<file path="src/rtl/ble_pkg.sv">
// Shared constants, state encodings and helpers for the BLE packet transmitter.
package ble_pkg;

  localparam int DEF_CLK_FREQ = 100_000_000;
  localparam int DEF_BAUD     = 115_200;

  localparam logic [7:0] NEWLINE    = 8'h0A;
  localparam logic [7:0] SUBST_BYTE = 8'h0B;

  // Packet sequencer states
  typedef enum logic [2:0] {
    TS_IDLE      = 3'd0,
    TS_LOAD_BYTE = 3'd1,
    TS_WAIT_BYTE = 3'd2,
    TS_SEND_NL   = 3'd3,
    TS_WAIT_NL   = 3'd4,
    TS_FINISH    = 3'd5
  } top_state_t;

  // UART character engine states
  typedef enum logic [1:0] {
    US_IDLE  = 2'd0,
    US_START = 2'd1,
    US_DATA  = 2'd2,
    US_STOP  = 2'd3
  } uart_state_t;

  // A payload byte must never look like the frame terminator on the wire
  function automatic logic [7:0] subst_byte(input logic [7:0] b);
    if (b == NEWLINE) begin
      return SUBST_BYTE;
    end else begin
      return b;
    end
  endfunction

endpackage

</file>
<file path="src/rtl/uart_tx.sv">
// 8N1 UART transmitter, LSB first, one character per start request.
module uart_tx
  import ble_pkg::*;
#(
  parameter int CLK_FREQ = DEF_CLK_FREQ,
  parameter int BAUD     = DEF_BAUD
) (
  input  logic       clk,
  input  logic       rst_n,
  input  logic       start,
  input  logic [7:0] data,
  output logic       txd,
  output logic       ready
);

  localparam int CLKS_PER_BIT = CLK_FREQ / BAUD;
  localparam int CNT_W        = (CLKS_PER_BIT > 1) ? $clog2(CLKS_PER_BIT) : 1;
  localparam logic [CNT_W-1:0] CNT_TOP = CNT_W'(CLKS_PER_BIT - 1);

  uart_state_t      state_r;
  logic [CNT_W-1:0] cnt_r;
  logic [2:0]       bit_idx_r;
  logic [7:0]       shift_r;
  logic             txd_r;
  logic             ready_r;

  assign txd   = txd_r;
  assign ready = ready_r;

  // Character FSM: each bit is held for exactly CLKS_PER_BIT cycles via a down-counter
  always_ff @(posedge clk or negedge rst_n) begin
    if (!rst_n) begin
      state_r   <= US_IDLE;
      cnt_r     <= '0;
      bit_idx_r <= 3'd0;
      shift_r   <= 8'h00;
      txd_r     <= 1'b1;
      ready_r   <= 1'b1;
    end else begin
      case (state_r)
        US_IDLE: begin
          txd_r <= 1'b1;
          if (start) begin
            shift_r <= data;
            txd_r   <= 1'b0;
            cnt_r   <= CNT_TOP;
            ready_r <= 1'b0;
            state_r <= US_START;
          end else begin
            ready_r <= 1'b1;
          end
        end
        US_START: begin
          if (cnt_r == '0) begin
            txd_r     <= shift_r[0];
            shift_r   <= {1'b0, shift_r[7:1]};
            bit_idx_r <= 3'd0;
            cnt_r     <= CNT_TOP;
            state_r   <= US_DATA;
          end else begin
            cnt_r <= cnt_r - CNT_W'(1);
          end
        end
        US_DATA: begin
          if (cnt_r == '0) begin
            cnt_r <= CNT_TOP;
            if (bit_idx_r == 3'd7) begin
              txd_r   <= 1'b1;
              state_r <= US_STOP;
            end else begin
              txd_r     <= shift_r[0];
              shift_r   <= {1'b0, shift_r[7:1]};
              bit_idx_r <= bit_idx_r + 3'd1;
            end
          end else begin
            cnt_r <= cnt_r - CNT_W'(1);
          end
        end
        US_STOP: begin
          if (cnt_r == '0) begin
            ready_r <= 1'b1;
            state_r <= US_IDLE;
          end else begin
            cnt_r <= cnt_r - CNT_W'(1);
          end
        end
        default: begin
          state_r <= US_IDLE;
          txd_r   <= 1'b1;
          ready_r <= 1'b1;
        end
      endcase
    end
  end

endmodule

</file>
<file path="src/rtl/ble_packet_tx.sv">
// Sends a snapshot of PAYLOAD_LEN bytes followed by a newline over UART to a BLE module.
module ble_packet_tx
  import ble_pkg::*;
#(
  parameter int CLK_FREQ    = DEF_CLK_FREQ,
  parameter int BAUD        = DEF_BAUD,
  parameter int PAYLOAD_LEN = 11
) (
  input  logic                        clk,
  input  logic                        rst_n,
  input  logic                        send,
  input  logic [PAYLOAD_LEN-1:0][7:0] payload,
  output logic                        busy,
  output logic                        done,
  output logic                        subst,
  output logic                        txd
);

  localparam int IDX_W = $clog2(PAYLOAD_LEN + 1);
  localparam logic [IDX_W-1:0] LAST_IDX = IDX_W'(PAYLOAD_LEN - 1);

  top_state_t                  state_r;
  logic [IDX_W-1:0]            idx_r;
  logic [PAYLOAD_LEN-1:0][7:0] snap_r;
  logic                        busy_r;
  logic                        done_r;
  logic                        subst_r;

  logic       uart_start_s;
  logic [7:0] uart_data_s;
  logic       uart_ready_s;
  logic [7:0] cur_byte_s;

  assign busy  = busy_r;
  assign done  = done_r;
  assign subst = subst_r;

  // Hand the UART the next character in the same cycle it reports ready
  always_comb begin
    uart_start_s = 1'b0;
    uart_data_s  = NEWLINE;
    cur_byte_s   = snap_r[idx_r];
    case (state_r)
      TS_LOAD_BYTE: begin
        uart_start_s = uart_ready_s;
        uart_data_s  = subst_byte(cur_byte_s);
      end
      TS_SEND_NL: begin
        uart_start_s = uart_ready_s;
        uart_data_s  = NEWLINE;
      end
      default: begin
        uart_start_s = 1'b0;
        uart_data_s  = NEWLINE;
      end
    endcase
  end

  // Packet sequencer; subst is raised on the same edge the UART launches the start bit
  always_ff @(posedge clk or negedge rst_n) begin
    if (!rst_n) begin
      state_r <= TS_IDLE;
      idx_r   <= '0;
      snap_r  <= '0;
      busy_r  <= 1'b0;
      done_r  <= 1'b0;
      subst_r <= 1'b0;
    end else begin
      subst_r <= 1'b0;
      case (state_r)
        TS_IDLE: begin
          done_r <= 1'b0;
          if (send) begin
            snap_r  <= payload;
            idx_r   <= '0;
            busy_r  <= 1'b1;
            state_r <= TS_LOAD_BYTE;
          end else begin
            busy_r <= 1'b0;
          end
        end
        TS_LOAD_BYTE: begin
          if (uart_ready_s) begin
            subst_r <= (cur_byte_s == NEWLINE);
            state_r <= TS_WAIT_BYTE;
          end else begin
            state_r <= TS_LOAD_BYTE;
          end
        end
        TS_WAIT_BYTE: begin
          if (uart_ready_s) begin
            if (idx_r == LAST_IDX) begin
              state_r <= TS_SEND_NL;
            end else begin
              idx_r   <= idx_r + IDX_W'(1);
              state_r <= TS_LOAD_BYTE;
            end
          end else begin
            state_r <= TS_WAIT_BYTE;
          end
        end
        TS_SEND_NL: begin
          if (uart_ready_s) begin
            state_r <= TS_WAIT_NL;
          end else begin
            state_r <= TS_SEND_NL;
          end
        end
        TS_WAIT_NL: begin
          if (uart_ready_s) begin
            busy_r  <= 1'b0;
            done_r  <= 1'b1;
            state_r <= TS_FINISH;
          end else begin
            state_r <= TS_WAIT_NL;
          end
        end
        TS_FINISH: begin
          done_r  <= 1'b0;
          state_r <= TS_IDLE;
        end
        default: begin
          busy_r  <= 1'b0;
          done_r  <= 1'b0;
          state_r <= TS_IDLE;
        end
      endcase
    end
  end

  uart_tx #(
    .CLK_FREQ(CLK_FREQ),
    .BAUD    (BAUD)
  ) u_uart (
    .clk  (clk),
    .rst_n(rst_n),
    .start(uart_start_s),
    .data (uart_data_s),
    .txd  (txd),
    .ready(uart_ready_s)
  );

endmodule
</file>
<file path="config.mk">
export PLATFORM = asap7
export DESIGN_NAME = ble_packet_tx
export DESIGN_NICKNAME = d
export VERILOG_FILES = /design/src/rtl/ble_pkg.sv /design/src/rtl/uart_tx.sv /design/src/rtl/ble_packet_tx.sv
export SDC_FILE = /design/constraint.sdc
export NUM_CORES = 1
export LEC_CHECK = 0
export BUFFER_PORTS_ARGS = -buffer_cell BUFx4_ASAP7_75t_R
export CORE_MARGIN = 1
export CORE_UTILIZATION = 55
export CORNER = BC
export DETAILED_ROUTE_END_ITERATION = 8
export GPL_TIMING_DRIVEN = 0
export PLACE_DENSITY = 0.78
export SYNTH_ARGS = -nofsm -noshare
export SYNTH_HDL_FRONTEND = slang
export SYNTH_SLANG_ARGS = --single-unit
</file>
<file path="constraint.sdc">
# times in ps, capacitances in fF
create_clock -name clk -period 700 [get_ports clk]
set_input_delay 70 -clock clk [delete_from_list [all_inputs] [get_ports clk]]
set_output_delay 70 -clock clk [all_outputs]
set_load 2 [all_outputs]
</file>
<file path="asap7_excerpts/config.mk">
# Excerpt of asap7/config.mk
# A value set with ?= is a default, which the design's own settings replace.
export DONT_USE_CELLS          = *x1p*_ASAP7* *xp*_ASAP7*
export DONT_USE_CELLS          += SDF* ICG*
export MIN_ROUTING_LAYER       ?= M2
export MIN_CLK_ROUTING_LAYER   ?= M4
export MAX_ROUTING_LAYER       ?= M7
</file>
<file path="asap7_excerpts/tech.lef">
# Excerpt of asap7/lef/asap7_tech_1x_201209.lef
LAYER M2
  TYPE ROUTING ;
  DIRECTION HORIZONTAL ;
  WIDTH 0.018 ;
  PITCH 0.045 0.036 ;
END M2
LAYER M3
  TYPE ROUTING ;
  DIRECTION VERTICAL ;
  PITCH 0.036 ;
  WIDTH 0.018 ;
END M3
LAYER M4
  TYPE ROUTING ;
  DIRECTION HORIZONTAL ;
  PITCH 0.048 ;
  WIDTH 0.024 ;
END M4
LAYER M5
  TYPE ROUTING ;
  DIRECTION VERTICAL ;
  PITCH 0.048 ;
  WIDTH 0.024 ;
END M5
LAYER M6
  TYPE ROUTING ;
  DIRECTION HORIZONTAL ;
  PITCH 0.064 ;
  WIDTH 0.032 ;
END M6
LAYER M7
  TYPE ROUTING ;
  DIRECTION VERTICAL ;
  PITCH 0.064 ;
  WIDTH 0.032 ;
  TYPE ROUTING ;
  DIRECTION VERTICAL ;
END M7
# Excerpt of asap7/lef/asap7sc7p5t_28_R_1x_220121a.lef
SITE asap7sc7p5t
  CLASS CORE ;
  SIZE 0.054 BY 0.270 ;
END asap7sc7p5t
</file>
<file path="asap7_excerpts/setRC.tcl">
# Excerpt of asap7/setRC.tcl
# Resistance in kohm and capacitance in fF, per um of wire. Final timing uses extracted values instead.
set_layer_rc -layer M2 -resistance 4.62311E-02 -capacitance 1.84542E-01
set_layer_rc -layer M3 -resistance 3.63251E-02 -capacitance 1.53955E-01
set_layer_rc -layer M4 -resistance 2.03083E-02 -capacitance 1.89434E-01
set_layer_rc -layer M5 -resistance 1.93005E-02 -capacitance 1.71593E-01
set_layer_rc -layer M6 -resistance 1.18619E-02 -capacitance 1.76146E-01
set_layer_rc -layer M7 -resistance 1.25311E-02 -capacitance 1.47030E-01
set_wire_rc -signal -resistance 3.23151E-02 -capacitance 1.73323E-01
set_wire_rc -clock -resistance 5.13971E-02 -capacitance 1.44549E-01
</file>
<file path="asap7_excerpts/cells.lib">
/* Parts of the Liberty data used for synthesis and timing (excerpt, values as in the source). It
   holds, for a selection of cell families, the type with the most instances after synthesis of the
   first run. It also covers part of the worst setup path after layout of the first run. Some of
   that path's arcs have their delay table, in full. Where several tables fit an arc's edges, the
   slowest sets its delay; tables that set no delay on this path are left out. The other tables are
   samples, cut to their first index points. All files have the units and conditions of the first.
   Everything else is left out. */
/* asap7/lib/NLDM/asap7sc7p5t_AO_RVT_FF_nldm_211120.lib.gz */
library (asap7sc7p5t_AO_RVT_FF_nldm_211120) {
  delay_model : table_lookup;
  capacitive_load_unit (1,ff);
  leakage_power_unit : "1pW";
  time_unit : "1ps";
  voltage_unit : "1V";
  nom_temperature : 0;
  nom_voltage : 0.77;
  operating_conditions (PVT_0P77V_0C) {
    process : 1;
    temperature : 0;
    voltage : 0.77;
  }
  lu_table_template (delay_template_7x7_x1) {
    variable_1 : input_net_transition;
    variable_2 : total_output_net_capacitance;
  }
  cell (AO21x1_ASAP7_75t_R) {
    area : 0.08748;
    leakage_power () {
      value : 82.0151;
    }
    pin (Y) {
      direction : output;
      function : "(A1 * A2) + (B)";
      max_capacitance : 46.08;
    }
    pin (A1) {
      direction : input;
      capacitance : 0.620008;
    }
    pin (A2) {
      direction : input;
      capacitance : 0.634173;
    }
    pin (B) {
      direction : input;
      capacitance : 0.634463;
    }
  }
  cell (AO222x2_ASAP7_75t_R) {
    area : 0.17496;
    pin (Y) {
      direction : output;
      function : "(A1 * A2) + (B1 * B2) + (C1 * C2)";
      max_capacitance : 92.16;
      timing () {
        related_pin : "B2";
        timing_sense : positive_unate;
        timing_type : combinational;
        when : "(A1 * !A2 * B1 * C1 * !C2)";
        cell_fall (delay_template_7x7_x1) {
          index_1 ("5, 10, 20, 40, 80, 160, 320");
          index_2 ("1.44, 2.88, 5.76, 11.52, 23.04, 46.08, 92.16");
          values ( \
            "30.3932, 33.5369, 38.5124, 46.6651, 61.0573, 88.2756, 141.926", \
            "31.5812, 34.7253, 39.6946, 47.8769, 62.2802, 89.4923, 143.148", \
            "33.8546, 37.0012, 41.9945, 50.1642, 64.5905, 91.8134, 145.465", \
            "38.5705, 41.73, 46.6909, 54.8358, 69.2618, 96.4724, 150.13", \
            "46.1637, 49.4577, 54.4935, 62.8612, 77.3642, 104.451, 158.209", \
            "57.9745, 61.4119, 66.7804, 75.3418, 89.9993, 117.382, 171.136", \
            "76.2502, 80.0888, 85.8531, 94.7574, 109.615, 137.077, 190.912" \
          );
        }
      }
    }
    pin (A1) {
      direction : input;
      capacitance : 0.612009;
    }
    pin (A2) {
      direction : input;
      capacitance : 0.577875;
    }
    pin (B1) {
      direction : input;
      capacitance : 0.608173;
    }
    pin (B2) {
      direction : input;
      capacitance : 0.561761;
    }
    pin (C1) {
      direction : input;
      capacitance : 0.652363;
    }
    pin (C2) {
      direction : input;
      capacitance : 0.609353;
    }
  }
}
/* asap7/lib/NLDM/asap7sc7p5t_INVBUF_RVT_FF_nldm_220122.lib.gz */
library (asap7sc7p5t_INVBUF_RVT_FF_nldm_211120) {
  lu_table_template (delay_template_7x7_x1) {
    variable_1 : input_net_transition;
    variable_2 : total_output_net_capacitance;
  }
  cell (BUFx2_ASAP7_75t_R) {
    area : 0.0729;
    pin (Y) {
      direction : output;
      function : "A";
      max_capacitance : 92.16;
      timing () {
        related_pin : "A";
        timing_sense : positive_unate;
        timing_type : combinational;
        cell_fall (delay_template_7x7_x1) {
          index_1 ("5, 10, 20, 40, 80, 160, 320");
          index_2 ("1.44, 2.88, 5.76, 11.52, 23.04, 46.08, 92.16");
          values ( \
            "13.3951, 15.6055, 19.421, 26.363, 39.8217, 66.6058, 120.096", \
            "15.033, 17.2451, 21.0313, 27.9712, 41.4448, 68.2199, 121.71", \
            "18.1586, 20.3794, 24.1683, 31.066, 44.5322, 71.325, 124.821", \
            "22.9131, 25.2633, 29.1814, 36.1697, 49.6531, 76.4239, 129.922", \
            "29.5341, 32.0679, 36.0939, 43.2757, 56.7233, 83.4518, 136.725", \
            "38.7051, 41.5085, 45.8997, 53.2235, 66.7106, 93.3994, 146.873", \
            "51.8613, 55.0698, 59.9474, 67.7138, 81.4166, 108.192, 161.789" \
          );
        }
      }
    }
    pin (A) {
      direction : input;
      capacitance : 0.577042;
    }
  }
  cell (INVx1_ASAP7_75t_R) {
    area : 0.04374;
    leakage_power () {
      value : 32.6162;
    }
    pin (Y) {
      direction : output;
      function : "!A";
      max_capacitance : 46.08;
    }
    pin (A) {
      direction : input;
      capacitance : 0.683716;
    }
  }
}
/* asap7/lib/NLDM/asap7sc7p5t_SIMPLE_RVT_FF_nldm_211120.lib.gz */
library (asap7sc7p5t_SIMPLE_RVT_FF_nldm_250407) {
  lu_table_template (delay_template_7x7) {
    variable_1 : input_net_transition;
    variable_2 : total_output_net_capacitance;
  }
  cell (AND2x2_ASAP7_75t_R) {
    area : 0.08748;
    cell_leakage_power : 91.3895;
    leakage_power () {
      value : 91.3895;
    }
    pin (Y) {
      direction : output;
      function : "(A * B)";
      max_capacitance : 92.16;
    }
    pin (A) {
      direction : input;
      capacitance : 0.565527;
    }
    pin (B) {
      direction : input;
      capacitance : 0.577011;
    }
  }
  cell (NOR2x1_ASAP7_75t_R) {
    area : 0.08748;
    cell_leakage_power : 45.8729;
    leakage_power () {
      value : 45.8729;
    }
    pin (Y) {
      direction : output;
      function : "(!A * !B)";
      max_capacitance : 46.08;
    }
    pin (A) {
      direction : input;
      capacitance : 1.08944;
    }
    pin (B) {
      direction : input;
      capacitance : 1.10419;
    }
  }
  cell (OR5x1_ASAP7_75t_R) {
    area : 0.11664;
    pin (Y) {
      direction : output;
      function : "(A) + (B) + (C) + (D) + (E)";
      max_capacitance : 46.08;
      timing () {
        related_pin : "D";
        timing_sense : positive_unate;
        timing_type : combinational;
        cell_fall (delay_template_7x7) {
          index_1 ("5, 10, 20, 40, 80, 160, 320");
          index_2 ("0.72, 1.44, 2.88, 5.76, 11.52, 23.04, 46.08");
          values ( \
            "31.0154, 34.1902, 39.3472, 47.8413, 62.5728, 89.858, 143.277", \
            "31.9488, 35.1254, 40.2692, 48.7728, 63.4906, 90.7866, 144.206", \
            "33.6021, 36.7786, 41.9195, 50.4247, 65.15, 92.4509, 145.871", \
            "36.3921, 39.5975, 44.7668, 53.2798, 68.0244, 95.3381, 148.739", \
            "40.2084, 43.5131, 48.8743, 57.6098, 72.5667, 99.9795, 153.383", \
            "46.3699, 49.8347, 55.3851, 64.3203, 79.5006, 107.21, 160.851", \
            "57.3596, 61.1592, 67.1435, 76.5934, 92.1576, 120.086, 173.673" \
          );
        }
      }
    }
    pin (A) {
      direction : input;
      capacitance : 0.56734;
    }
    pin (B) {
      direction : input;
      capacitance : 0.522478;
    }
    pin (C) {
      direction : input;
      capacitance : 0.520474;
    }
    pin (D) {
      direction : input;
      capacitance : 0.52088;
    }
    pin (E) {
      direction : input;
      capacitance : 0.561649;
    }
  }
}
/* asap7/lib/NLDM/asap7sc7p5t_SEQ_RVT_FF_nldm_220123.lib */
library (asap7sc7p5t_SEQ_RVT_FF_nldm_220123) {
  power_lut_template (passive_power_template_7x1) {
    variable_1 : input_transition_time;
  }
  cell (DFFASRHQNx1_ASAP7_75t_R) {
    area : 0.37908;
    leakage_power () {
      value : 190.671;
    }
    pin (QN) {
      direction : output;
      function : "IQN";
      max_capacitance : 46.08;
    }
    pin (CLK) {
      direction : input;
      capacitance : 0.503152;
      internal_power () {
        when : "(!D * !RESETN * !SETN * !QN)";
        rise_power (passive_power_template_7x1) {
          index_1 ("5, 10, 20");
          values ( \
            "0.3345, 0.32966, 0.324972" \
          );
        }
      }
    }
    pin (D) {
      direction : input;
      capacitance : 0.623429;
    }
    pin (RESETN) {
      direction : input;
      capacitance : 0.802909;
    }
    pin (SETN) {
      direction : input;
      capacitance : 1.16446;
    }
    ff (IQN,IQNN) {
      clear : "!SETN";
      clocked_on : "CLK";
      next_state : "!D";
      preset : "!RESETN";
    }
  }
}
</file>
# ---- Use of the excerpt's cells after synthesis of the first run
# lib_cell n area_um2
set synth_cells_by_type {}
lappend synth_cells_by_type {DFFASRHQNx1 123 46.627}
lappend synth_cells_by_type {AO21x1 123 10.760}
lappend synth_cells_by_type {NOR2x1 81 7.086}
lappend synth_cells_by_type {AND2x2 51 4.461}
lappend synth_cells_by_type {INVx1 44 1.925}
lappend synth_cells_by_type {BUFx2 31 2.260}
lappend synth_cells_by_type {AO222x2 5 0.875}
lappend synth_cells_by_type {OR5x1 2 0.233}
lappend synth_cells_by_type {{other types (26)} 159 17.963}
lappend synth_cells_by_type {{all cells} 619 92.189}

# ---- Worst setup path after layout of the first run, arc by arc
# Extracted parasitics: loads include the wires, and delays are computed at the effective capacitance, not at the whole load.
dict set report layout_path_start {
  kind {flip-flop to flip-flop}
  launch_clock_arrival_ps 60.4
}
# lib_cell pins edge_in_out input_wire_delay_ps input_slew_ps output_load_fF cell_delay_ps out_arrival_ps
set layout_path_arcs {}
lappend layout_path_arcs {DFFASRHQNx1 {CLK -> QN} {rise -> fall} 0.0 10.6 5.60 57.2 117.7}
lappend layout_path_arcs {BUFx2 {A -> Y} {fall -> fall} 0.2 41.2 8.45 32.2 150.1}
lappend layout_path_arcs {NOR2x1 {B -> Y} {fall -> rise} 1.1 26.3 4.97 23.3 174.5}
lappend layout_path_arcs {AOI221x1 {B2 -> Y} {rise -> fall} 0.9 36.2 1.78 19.8 195.2}
lappend layout_path_arcs {AO222x2 {B2 -> Y} {fall -> fall} 0.4 32.1 1.62 37.1 232.7}
lappend layout_path_arcs {OR5x1 {D -> Y} {fall -> fall} 0.2 11.8 0.59 31.7 264.6}
lappend layout_path_arcs {OR5x1 {A -> Y} {fall -> fall} 0.0 10.3 2.67 33.3 297.9}
lappend layout_path_arcs {AOI221x1 {B2 -> Y} {fall -> rise} 0.4 22.2 0.98 14.6 312.9}
dict set report layout_path_end {
  arrival_ps 313.0
  required_time_ps 745.2
  path_slack_ps 432.2
}

==> flow_summary_export.csv, run 1 <==
group,metric,value,unit
clock_network,numCtsBuffers,17,
sta,worst_slew_pin_slew,393.7,ps
setup_path,r2r_start,"idx_r[1]",
setup_path,arrival,313,ps
run_status,status,"finished, violations left",
logic_synthesis,synth_top_area_cell,"DFFASRHQNx1",
logic_synthesis,ys_ff_latch,123,
clock_network,clock_latency,63,ps
global_route,first_global_vias,6420,
setup_path,path_max_fanout,10,
clock_network,h-tree-depth,4,
logic_synthesis,netlist_instances,619,
min_path,hp-class,"input port to async pin",
clock_network,post_cts_resized,0,
setup_path,rrSetupSlack,432,ps
sta,relSlewSlack,-23.02,%
clock_network,cts_tree,"built",
clock_network,clk_path_buf_depth,2,
setup_path,endpoint_kind,"flip-flop",
logic_synthesis,ys_warn_count,1,
cells_and_area,area_growth,25.04,%
drt,vias_per_cell,7.031,
cells_and_area,fillers,883,
drt,routed_wirelength,1.992,mm
floorplanning,floorplan.initialDensity,56.29,%
global_route,grt_max_degree,124,
place,portBuffers,94,
sta,final.setup_skew,4.241,ps
logic_synthesis,synthFlopType,"DFFASRHQNx1",
drt,antenna_left,0,
floorplanning,fp.dieArea,223.4,um^2
setup_path,reg2reg_to,"u_uart.shift_r[0]",
setup_path,cp_slowest_cell,"DFFASRHQNx1",
cells_and_area,final_cell_mix,"AO21x1, DFFASRHQNx1, TIEHIx1, BUFx4, NOR2x1",
sta,rsz0062_at_grt,"false",
setup_path,cp-start-kind,"flip-flop",
clock_network,cts_hold_repair.buffers,0,
place,dp_hpwl,1.481,mm
drt,num_vias,6757,
logic_synthesis,yosysSeqAreaShare,50.58,%
floorplanning,chipWidth,14.95,um
global_route,grt_overflow,0,
global_route,track_usage,11.06,%
cells_and_area,instances_no_fill,961,
sta,tns,0,ps
drt,drc,0,
cells_and_area,multi_input_area,40.55,um^2
power,p_per_area,12810,nW/um^2
drt,drtIter0Drc,208,
sta,clock.fmax,3734,MHz
setup_path,path_delay_family,"simple AND/OR/NAND/NOR gates",
power,vdd_drop_max,3.420,mV
sta,setup_viol,0,
floorplanning,ioPinCount,95,
logic_synthesis,syn_area,92.19,um^2
clock_network,clkTransAtPathRegs,11,ps
power,p_leak,57.27,nW
cells_and_area,seq_area,46.63,um^2
drt,drt_first_pass_iters,4,
sta,min_period_over_period,38.26,%
run_status,violations,"max-slew violations",
setup_path,cp_num_buf_inv,1,
logic_synthesis,ys_types,34,
floorplanning,die_y,14.95,um
job,max_cap_viol_count,0,
place,place.gp.congestion,0.6118,
setup_path,crit_type,"flip-flop to flip-flop",
logic_synthesis,netlist.area_leader.share,50.58,%
setup_path,cp.required,745,ps
setup_path,cp_cell_sequence,"BUFx2, NOR2x1, AOI221x1, AO222x2, OR5x1, OR5x1, AOI221x1",
setup_path,rr_worst_depth,7,
drt,wl_per_cell,2.073,um
logic_synthesis,syn_avg_cell_area,0.1489,um^2
global_route,grt_pass1_wl,3.185,mm
clock_network,cts_sinks,123,
logic_synthesis,synth-async-reset-ratio,100.0,%
cells_and_area,finalNetCount,945,
clock_network,cts_setup_buffers,0,
sta,slew_viol_final,79,
cells_and_area,drive_above_1_share,30.91,%
logic_synthesis,synth_area_leaders,"DFFASRHQNx1, AO21x1, NOR2x1",
clock_network,clockRootBuffer,"BUFx4",
floorplanning,fp.coreArea,163.8,um^2
sta,min_period,267.8,ps
cells_and_area,diodes,0,
setup_path,crit_path_max_incr_delay,57,ps
sta,timing_hold_violations_final,0,
floorplanning,placementRows,47,
place,dp_cells,929,
[area by class of cell]
cell class | instances | share of cell area [%]
sequential | 123 | 40.45
timing repair buffer | 94 | 8.323
multi-input combinational | 414 | 35.18
tie | 123 | 4.667
inverter | 45 | 1.720
tap | 94 | 2.378
clock buffer | 24 | 4.136
clock inverter | 8 | 0.5565
buffer | 36 | 2.593
[worst max-delay path by stage]
stage / from / slack (ps) / endpoint / cells past startpoint
6_report: idx_r[1] / 432 / u_uart.shift_r[0] / 7
5_1_grt: idx_r[0] / 425 / u_uart.shift_r[0] / 8
4_1_cts: idx_r[0] / 436 / u_uart.shift_r[0] / 8
3_5_place_dp: idx_r[1] / 439 / u_uart.shift_r[0] / 7
3_3_place_gp: idx_r[0] / 439 / u_uart.shift_r[0] / 8
2_1_floorplan: u_uart.cnt_r[0] / 460 / u_uart.cnt_r[3] / 8
[stage by stage]
| stage | total power, W | hold WS, ps | util, % | cell area, um^2 | setup WS [ps] |
|---|---|---|---|---|---|
| after floorplan | 0.001062 | 36.89 | - | 97.53 | 460.3 |
| after global placement | 0.001156 | 38.24 | 67.08 | 109.9 | 439.0 |
| after detailed placement | 0.001166 | 37.98 | 67.08 | 109.9 | 439.2 |
| after CTS | 0.001474 | 24.53 | 70.38 | 115.3 | 436.0 |
| after global routing | 0.001519 | 22.46 | 70.38 | 115.3 | 424.8 |
| final | 0.001477 | 21.34 | 70.38 | 115.3 | 432.2 |
[cell usage after synthesis, types with 2 or more instances]
| master | count |
|---|---|
| AND2x2 | 51 |
| AND3x1 | 13 |
| AND4x1 | 5 |
| AO21x1 | 123 |
| AO221x1 | 9 |
| AO222x2 | 5 |
| AO22x1 | 2 |
| AO32x1 | 5 |
| AOI221x1 | 6 |
| AOI22x1 | 3 |
| BUFx2 | 31 |
| BUFx3 | 2 |
| BUFx6f | 2 |
| DFFASRHQNx1 | 123 |
| INVx1 | 44 |
| NAND2x1 | 22 |
| NOR2x1 | 81 |
| OA211x2 | 16 |
| OA21x2 | 19 |
| OA222x2 | 2 |
| OAI21x1 | 18 |
| OR2x2 | 6 |
| OR3x1 | 13 |
| OR4x1 | 4 |
| OR5x1 | 2 |
| XNOR2x2 | 4 |
[cells by family after synthesis]
family	Yosys count	synth area share, %
buffers and inverters	81	5.393
AND/OR/NAND/NOR	198	19.03
AO/OA/AOI/OAI	211	24.09
flip-flops	123	50.58
XOR/XNOR	5	0.8698
other	1	0.04745
[registers in the layout, summed over array words and instances, names as in the netlist]
register	flops
snap_r	88
u_uart.cnt_r	10
u_uart.shift_r	8
idx_r	4
state_r	3
u_uart.bit_idx_r	3
u_uart.state_r	2
busy	1
done	1
subst	1
u_uart.ready	1
u_uart.txd	1
[report_power, final]
group          switching [W]  internal (W)  leakage (nW)
Sequential         0.0000950      0.000433          14.0
Combinational       0.000302      0.000338          38.3
Clock               0.000114      0.000195          4.96
Total               0.000511      0.000966          57.3
[worst reg2reg max path: cells and delay by family (launching register included)]
family | cells | stage delay (ps)
compound gates | 3 | 73
buf+inv | 1 | 32
flops | 1 | 57
simple gates | 3 | 90
[routing by layer]
metal / GRT usage, % / up-vias / routed length, um
M1: - / 2481 / -
M3: 22.76 / 489 / 1019
M2: 24.75 / 3708 / 689
M7: 0 / - / 0
M4: 3.282 / 79 / 213
M5: 3.378 / 0 / 69
M6: 0 / 0 / 0
No activity file was read; power rests on OpenSTA's default activity.
==> inputs of run 2 (changes only) <==
Settings changed: ABC_AREA set to 1, CORE_UTILIZATION 55 to 53.
Clock period 700 ps to 236 ps, I/O delays scaled along.
==> run 2 against run 1 <==
  * The run ends with negative hold slack, max-slew violations unresolved
  * Die area grew 8.9%
  * Clock power grew to 2.8 times the previous value
  * Fmax grew 18%
  * Combinational power grew to 3.5 times the previous value
  * Critical path type unchanged
  * Flip-flop and latch count is the same
  * Clock-buffer cell count shrank 5
  * Non-clock buffer count grew 192
  * Worst hold slack lost 22 ps
  * Largest power group unchanged
  * Area after synthesis grew 6.3%
  * Power grew to 3.1 times the previous value
  * Via count grew 19%
==> flow_summary_export.csv, run 2 <==
group,metric,value,unit
min_path,hp-class,"input port to async pin",
logic_synthesis,netlist.area_leader.share,47.59,%
place,place.gp.congestion,0.5905,
logic_synthesis,yosys.area_share.xor_xnor,0,%
floorplanning,fp.coreArea,183.0,um^2
sta,setup_viol,0,
global_route,grt_pass1_wl,3.690,mm
drt,drt_first_pass_iters,4,
sta,slew_viol_final,41,
power,p_int,0.002768,W
floorplanning,fp.dieArea,243.2,um^2
floorplanning,chipWidth,15.60,um
power,p_leak,68.90,nW
sta,clock.fmax,4397,MHz
clock_network,cts_sinks,123,
power,swShare,39.41,%
cells_and_area,fillers,910,
sta,tns,0,ps
clock_network,h-tree-depth,4,
sta,min_period,227.4,ps
cells_and_area,final_cell_mix,"BUFx2, DFFASRHQNx1, TIEHIx1, AO21x1, BUFx4",
drt,antenna_left,0,
setup_path,endpoint_kind,"flip-flop",
logic_synthesis,synth-async-reset-ratio,100.0,%
logic_synthesis,yosysMostFrequentCell,"DFFASRHQNx1",
sta,rsz0062_at_grt,"false",
power,p_per_area,33890,nW/um^2
drt,m2_length,791,um
logic_synthesis,ys_warn_count,1,
cells_and_area,final_area,134.8,um^2
cells_and_area,diodes,0,
drt,routed_wirelength,2.395,mm
power,vdd_drop_max,9.103,mV
sta,setup_ws,8.565,ps
floorplanning,ioPinCount,95,
logic_synthesis,synthFlopType,"DFFASRHQNx1",
floorplanning,floorplan.initialDensity,53.55,%
cells_and_area,top_regs,"snap_r (88), u_uart.cnt_r (10), u_uart.shift_r (8)",
clock_network,clockRootBuffer,"BUFx4",
power,clkPwrFrac,18.7,%
drt,vias_per_cell,6.544,
logic_synthesis,netlist_instances,700,
cells_and_area,fin_util,73.68,%
global_route,first_global_vias,7445,
cells_and_area,finalNetCount,1212,
logic_synthesis,yosysSeqAreaShare,47.59,%
drt,wl_m4,250,um
power,p_sw,0.001801,W
logic_synthesis,synth_common_cells,"DFFASRHQNx1, AO21x1, INVx1",
logic_synthesis,synth_compound_area_share,23.69,%
place,post_dp_cell_area,115.7,um^2
drt,drc,0,
logic_synthesis,syn_avg_cell_area,0.1400,um^2
logic_synthesis,ys_ff_latch,123,
power,pwr-share-seq,32.2,%
global_route,grt_max_degree,124,
place,portBuffers,93,
clock_network,cts_tree,"built",
sta,final.setup_skew,5.527,ps
logic_synthesis,ys_types,38,
logic_synthesis,synth_adder_area_share,0,%
logic_synthesis,syn_area,97.98,um^2
clock_network,clk_path_buf_depth,2,
setup_path,arrival,274,ps
logic_synthesis,synth_comb_area_leader,"compound AO/OA/AOI/OAI gates",
setup_path,rrSetupSlack,9,ps
sta,timing_hold_violations_final,1,
sta,holdWs,-0.2522,ps
sta,relSlewSlack,-12.40,%
cells_and_area,largest_reg_flops,88,
logic_synthesis,synth-simple-area-share,20.88,%
floorplanning,placementRows,50,
global_route,track_usage,11.96,%
sta,worst_slew_pin_slew,359.7,ps
clock_network,clkTransAtPathRegs,12,ps
place,pre_cts_slack,-4.672,ps
power,combPwrFrac,49.1,%
clock_network,clock_latency,64,ps
logic_synthesis,synth_top_area_cell,"DFFASRHQNx1",
cells_and_area,top_register,"snap_r",
sta,min_period_over_period,96.37,%
setup_path,cp.required,282,ps
place,dp_hpwl,1.583,mm
cells_and_area,drive_above_1_share,37.16,%
logic_synthesis,synth_area_leaders,"DFFASRHQNx1, AO21x1, AND3x1",
cells_and_area,area_growth,37.60,%
run_status,violations,"negative hold slack, max-slew violations",
floorplanning,die_y,15.60,um
clock_network,numCtsBuffers,17,
drt,drtIter0Drc,196,
setup_path,path_max_fanout,10,
setup_path,crit_type,"flip-flop to flip-flop",
run_status,status,"finished, violations left",
job,max_cap_viol_count,0,
drt,wl_m3,1.281,mm
global_route,grt_overflow,0,
drt,wl_per_cell,1.942,um
drt,num_vias,8069,
setup_path,cp-start-kind,"flip-flop",
cells_and_area,final_common_cell,"BUFx2",
[run 2: cell types whose count changed after synthesis, moves of 15 or more]
cell / delta
INVx1: +42
OAI21x1: +15
AND2x2: -28
AOI21x1: +22
AND3x1: +56
NAND2x1: +22
[run 2: logic make-up (layout without fill, tap and decap cells)]
group                  count (synthesis)  count (layout)
and+or+nand+nor                      222             222
AOI/OAI and AO/OA                    221             221
buffers and inverters                133             444
other                                  1             123
DFF                                  123             123
[run 2: routing by layer]
metal,vias up,global-route usage (%),share of wire (%)
M2,4420,26.40,33
M4,79,3.365,10
M5,0,2.829,3.0
M6,0,0,0
M7,-,0,0
M3,541,25.74,53
M1,3029,-,-
[run 2: path summary, 6_finish.rpt]
| check | start | to | depth (start not counted) |
|---|---|---|---|
| max | idx_r[2] | u_uart.shift_r[0] | 11 |
| min | rst_n | snap_r[67] | 2 |
| max reg2reg | idx_r[2] | u_uart.shift_r[0] | 11 |
| min reg2reg | u_uart.shift_r[4] | u_uart.shift_r[4] | 1 |
| max in group asynchronous | rst_n | u_uart.ready | 2 |
| min in group clk | payload[37] | snap_r[37] | 4 |
[run 2: worst max-delay path, cell delays in order, from the launching register on]
cell	delay [ps]
DFFASRHQNx1	43
BUFx3	26
AND3x1	22
BUFx3	21
INVx1	15
OAI21x1	15
AOI21x1	12
NOR2x1	11
NAND2x1	11
OAI21x1	12
NAND2x1	8
AOI21x1	9
[run 2: through the flow]
stage / total power, W / std cells
after floorplan: 0.003233 / 822
final: 0.004568 / 1233
after CTS: 0.004465 / 1194
after detailed placement: 0.003549 / 1015
after global placement: 0.003525 / 1015
after global routing: 0.004705 / 1233
[run 2: repair_timing]
item                       CTS  global route
hold buffers               145            22
gates resized for setup      3            10
setup endpoints to repair    4            11
pin swaps                    1             9
hold endpoints to repair    88            22
setup buffers                4            18
[run 2: power by group through the flow]
stage,combinational [W],sequential [W],clock (W)
CTS,0.00215,0.00147,0.000852
global placement,0.00205,0.00148,0
global route,0.00234,0.00149,0.000883
floorplan,0.00178,0.00146,0
detailed placement,0.00206,0.00148,0
finish,0.00225,0.00147,0.000853
[run 2: layout make-up]
class	count	area, um^2	area share (%)
buffer	40	3.353	2.487
clock buffer	19	3.835	2.844
clock inverter	12	1.064	0.7894
inverter	91	4.170	3.093
multi-input combinational	443	43.83	32.51
sequential	123	46.63	34.58
tap	100	2.916	2.163
tie	123	5.380	3.990
timing repair buffer	282	23.65	17.54
==> inputs of run 3 (changes only) <==
Settings changed: GPL_TIMING_DRIVEN 0 to unset.
==> run 3 against run 2 <==
  * The flow now finishes without violations
  * Highest routed layer unchanged
  * Fmax shrank 0.48%
  * Wire length shrank 6.0%
  * Clock power grew 5.7%
  * Largest power group unchanged
  * Die area is the same
==> flow_summary_export.csv, run 3 (synthesis results as in run 2) <==
group,metric,value,unit
run_status,status,"finished, final reports clean",
sta,clock.fmax,4376,MHz
floorplanning,die_y,15.60,um
floorplanning,fp.dieArea,243.2,um^2
place,pre_cts_slack,7.313,ps
global_route,first_global_vias,7343,
cells_and_area,diodes,0,
sta,rsz0062_at_grt,"false",
setup_path,cp_num_buf_inv,2,
place,place.gp.congestion,0.5931,
setup_path,crit_type,"flip-flop to flip-flop",
floorplanning,ioPinCount,95,
sta,min_period_over_period,96.83,%
drt,m2_length,766,um
setup_path,cp_common_cell,"AOI21x1",
place,dp_cells,1005,
sta,relSlewSlack,66.77,%
clock_network,cts_sinks,123,
cells_and_area,final_cell_mix,"BUFx2, DFFASRHQNx1, TIEHIx1, AO21x1, BUFx4",
cells_and_area,instances_no_fill,1192,
sta,final.setup_skew,3.509,ps
cells_and_area,area_growth,34.90,%
setup_path,path_delay_family,"simple AND/OR/NAND/NOR gates",
floorplanning,placementRows,50,
cells_and_area,finalNetCount,1171,
setup_path,cp_slowest_cell,"DFFASRHQNx1",
setup_path,cp.required,282,ps
sta,worst_slew_pin_slew,106.3,ps
setup_path,crit_path_max_incr_delay,50,ps
clock_network,numCtsBuffers,17,
sta,setup_ws,7.470,ps
drt,routed_wirelength,2.252,mm
setup_path,cp_cell_sequence,"BUFx6f, NOR2x2, BUFx6f, AND2x2, NOR2x1, AOI21x1, AOI21x1, NOR2x1, NAND2x1, OAI21x1, NAND2x1, AOI21x1",
floorplanning,chipWidth,15.60,um
clock_network,h-tree-depth,4,
place,portBuffers,94,
drt,wl_m4,218,um
setup_path,cp-start-kind,"flip-flop",
drt,drtIter0Drc,178,
clock_network,clockRootBuffer,"BUFx4",
sta,setup_viol,0,
drt,drc,0,
cells_and_area,fin_util,72.23,%
global_route,grt_max_degree,53,
sta,tns,0,ps
clock_network,clock_latency,62,ps
cells_and_area,final_common_cell,"BUFx2",
power,p_per_area,34050,nW/um^2
place,post_dp_cell_area,115.3,um^2
drt,antenna_left,0,
min_path,hp-class,"input port to flip-flop",
global_route,grt_overflow,0,
sta,min_period,228.5,ps
setup_path,path_max_fanout,24,
job,max_cap_viol_count,0,
cells_and_area,largest_reg_flops,88,
place,dp_hpwl,1.513,mm
drt,num_vias,7791,
power,vdd_drop_max,10.52,mV
cells_and_area,top_register,"snap_r",
drt,wl_per_cell,1.889,um
sta,slew_viol_final,0,
drt,wl_m3,1.206,mm
clock_network,cts_tree,"built",
setup_path,endpoint_kind,"flip-flop",
floorplanning,fp.coreArea,183.0,um^2
sta,timing_hold_violations_final,0,
drt,vias_per_cell,6.536,
floorplanning,floorplan.initialDensity,53.55,%
global_route,grt_pass1_wl,3.576,mm
cells_and_area,top_regs,"snap_r (88), u_uart.cnt_r (10), u_uart.shift_r (8)",
global_route,track_usage,11.50,%
cells_and_area,final_area,132.2,um^2
power,p_leak,67.18,nW
cells_and_area,drive_above_1_share,34.89,%
drt,drt_first_pass_iters,4,
clock_network,clk_path_buf_depth,2,
setup_path,arrival,274,ps
clock_network,clkTransAtPathRegs,11,ps
[run 3: cell type report]
type | count | area, um^2
fillers | 846 | 50.81
multi-input cells | 443 | 43.75
repair buffers | 281 | 24.07
well taps | 100 | 2.916
tie cells | 123 | 5.380
flip-flops and latches | 123 | 46.63
clock inverters | 4 | 0.3062
inverters | 91 | 4.126
clock buffers | 27 | 4.986
[run 3: worst min-delay path, delay by kind of cell]
| family | cells | cell delay, ps |
|---|---|---|
| and+or+nand+nor | 1 | 12 |
| AOI/OAI and AO/OA | 1 | 12 |
| buffers and inverters | 2 | 27 |
[run 3: worst paths after layout]
check | from | slack (ps) | end | cells past startpoint
worst max register to register | idx_r[0] | 7 | u_uart.shift_r[0] | 12
worst min-delay path | payload[60] | 2 | snap_r[60] | 4
max in group asynchronous | rst_n | 155 | u_uart.ready | 4
worst min register to register | u_uart.shift_r[4] | 41 | u_uart.shift_r[4] | 1
worst max-delay path | idx_r[0] | 7 | u_uart.shift_r[0] | 12
min in group asynchronous | rst_n | 6 | u_uart.shift_r[3] | 4
[run 3: metrics by stage]
step / hold WS, ps / total power [W]
global placement: 38.12 / 0.003488
CTS: 0.01488 / 0.004468
global route: 0.01568 / 0.004631
detailed placement: 37.91 / 0.003511
floorplan: -2.192 / 0.003233
finish: 1.748 / 0.004500
[run 3: per-layer routing]
metal	up-vias	part of all wire, %	global-route usage, %
M1	2947	-	-
M2	4242	34	25.41
M3	529	54	25.00
M4	73	9.7	2.946
M5	0	2.7	2.645
M6	0	0	0
M7	-	0	0
[run 3: report_power, final]
group,internal [W],leakage [nW],switching (W)
Sequential,0.00126,14.0,0.000212
Clock,0.000585,4.84,0.000317
Combinational,0.000944,48.4,0.00118
[run 3: what timing repair did]
item	4_1_cts	5_1_grt
hold buffers	149	4
resized for setup	0	2
hold endpoints to repair	119	4
setup buffers	0	3
setup endpoints to repair	0	3
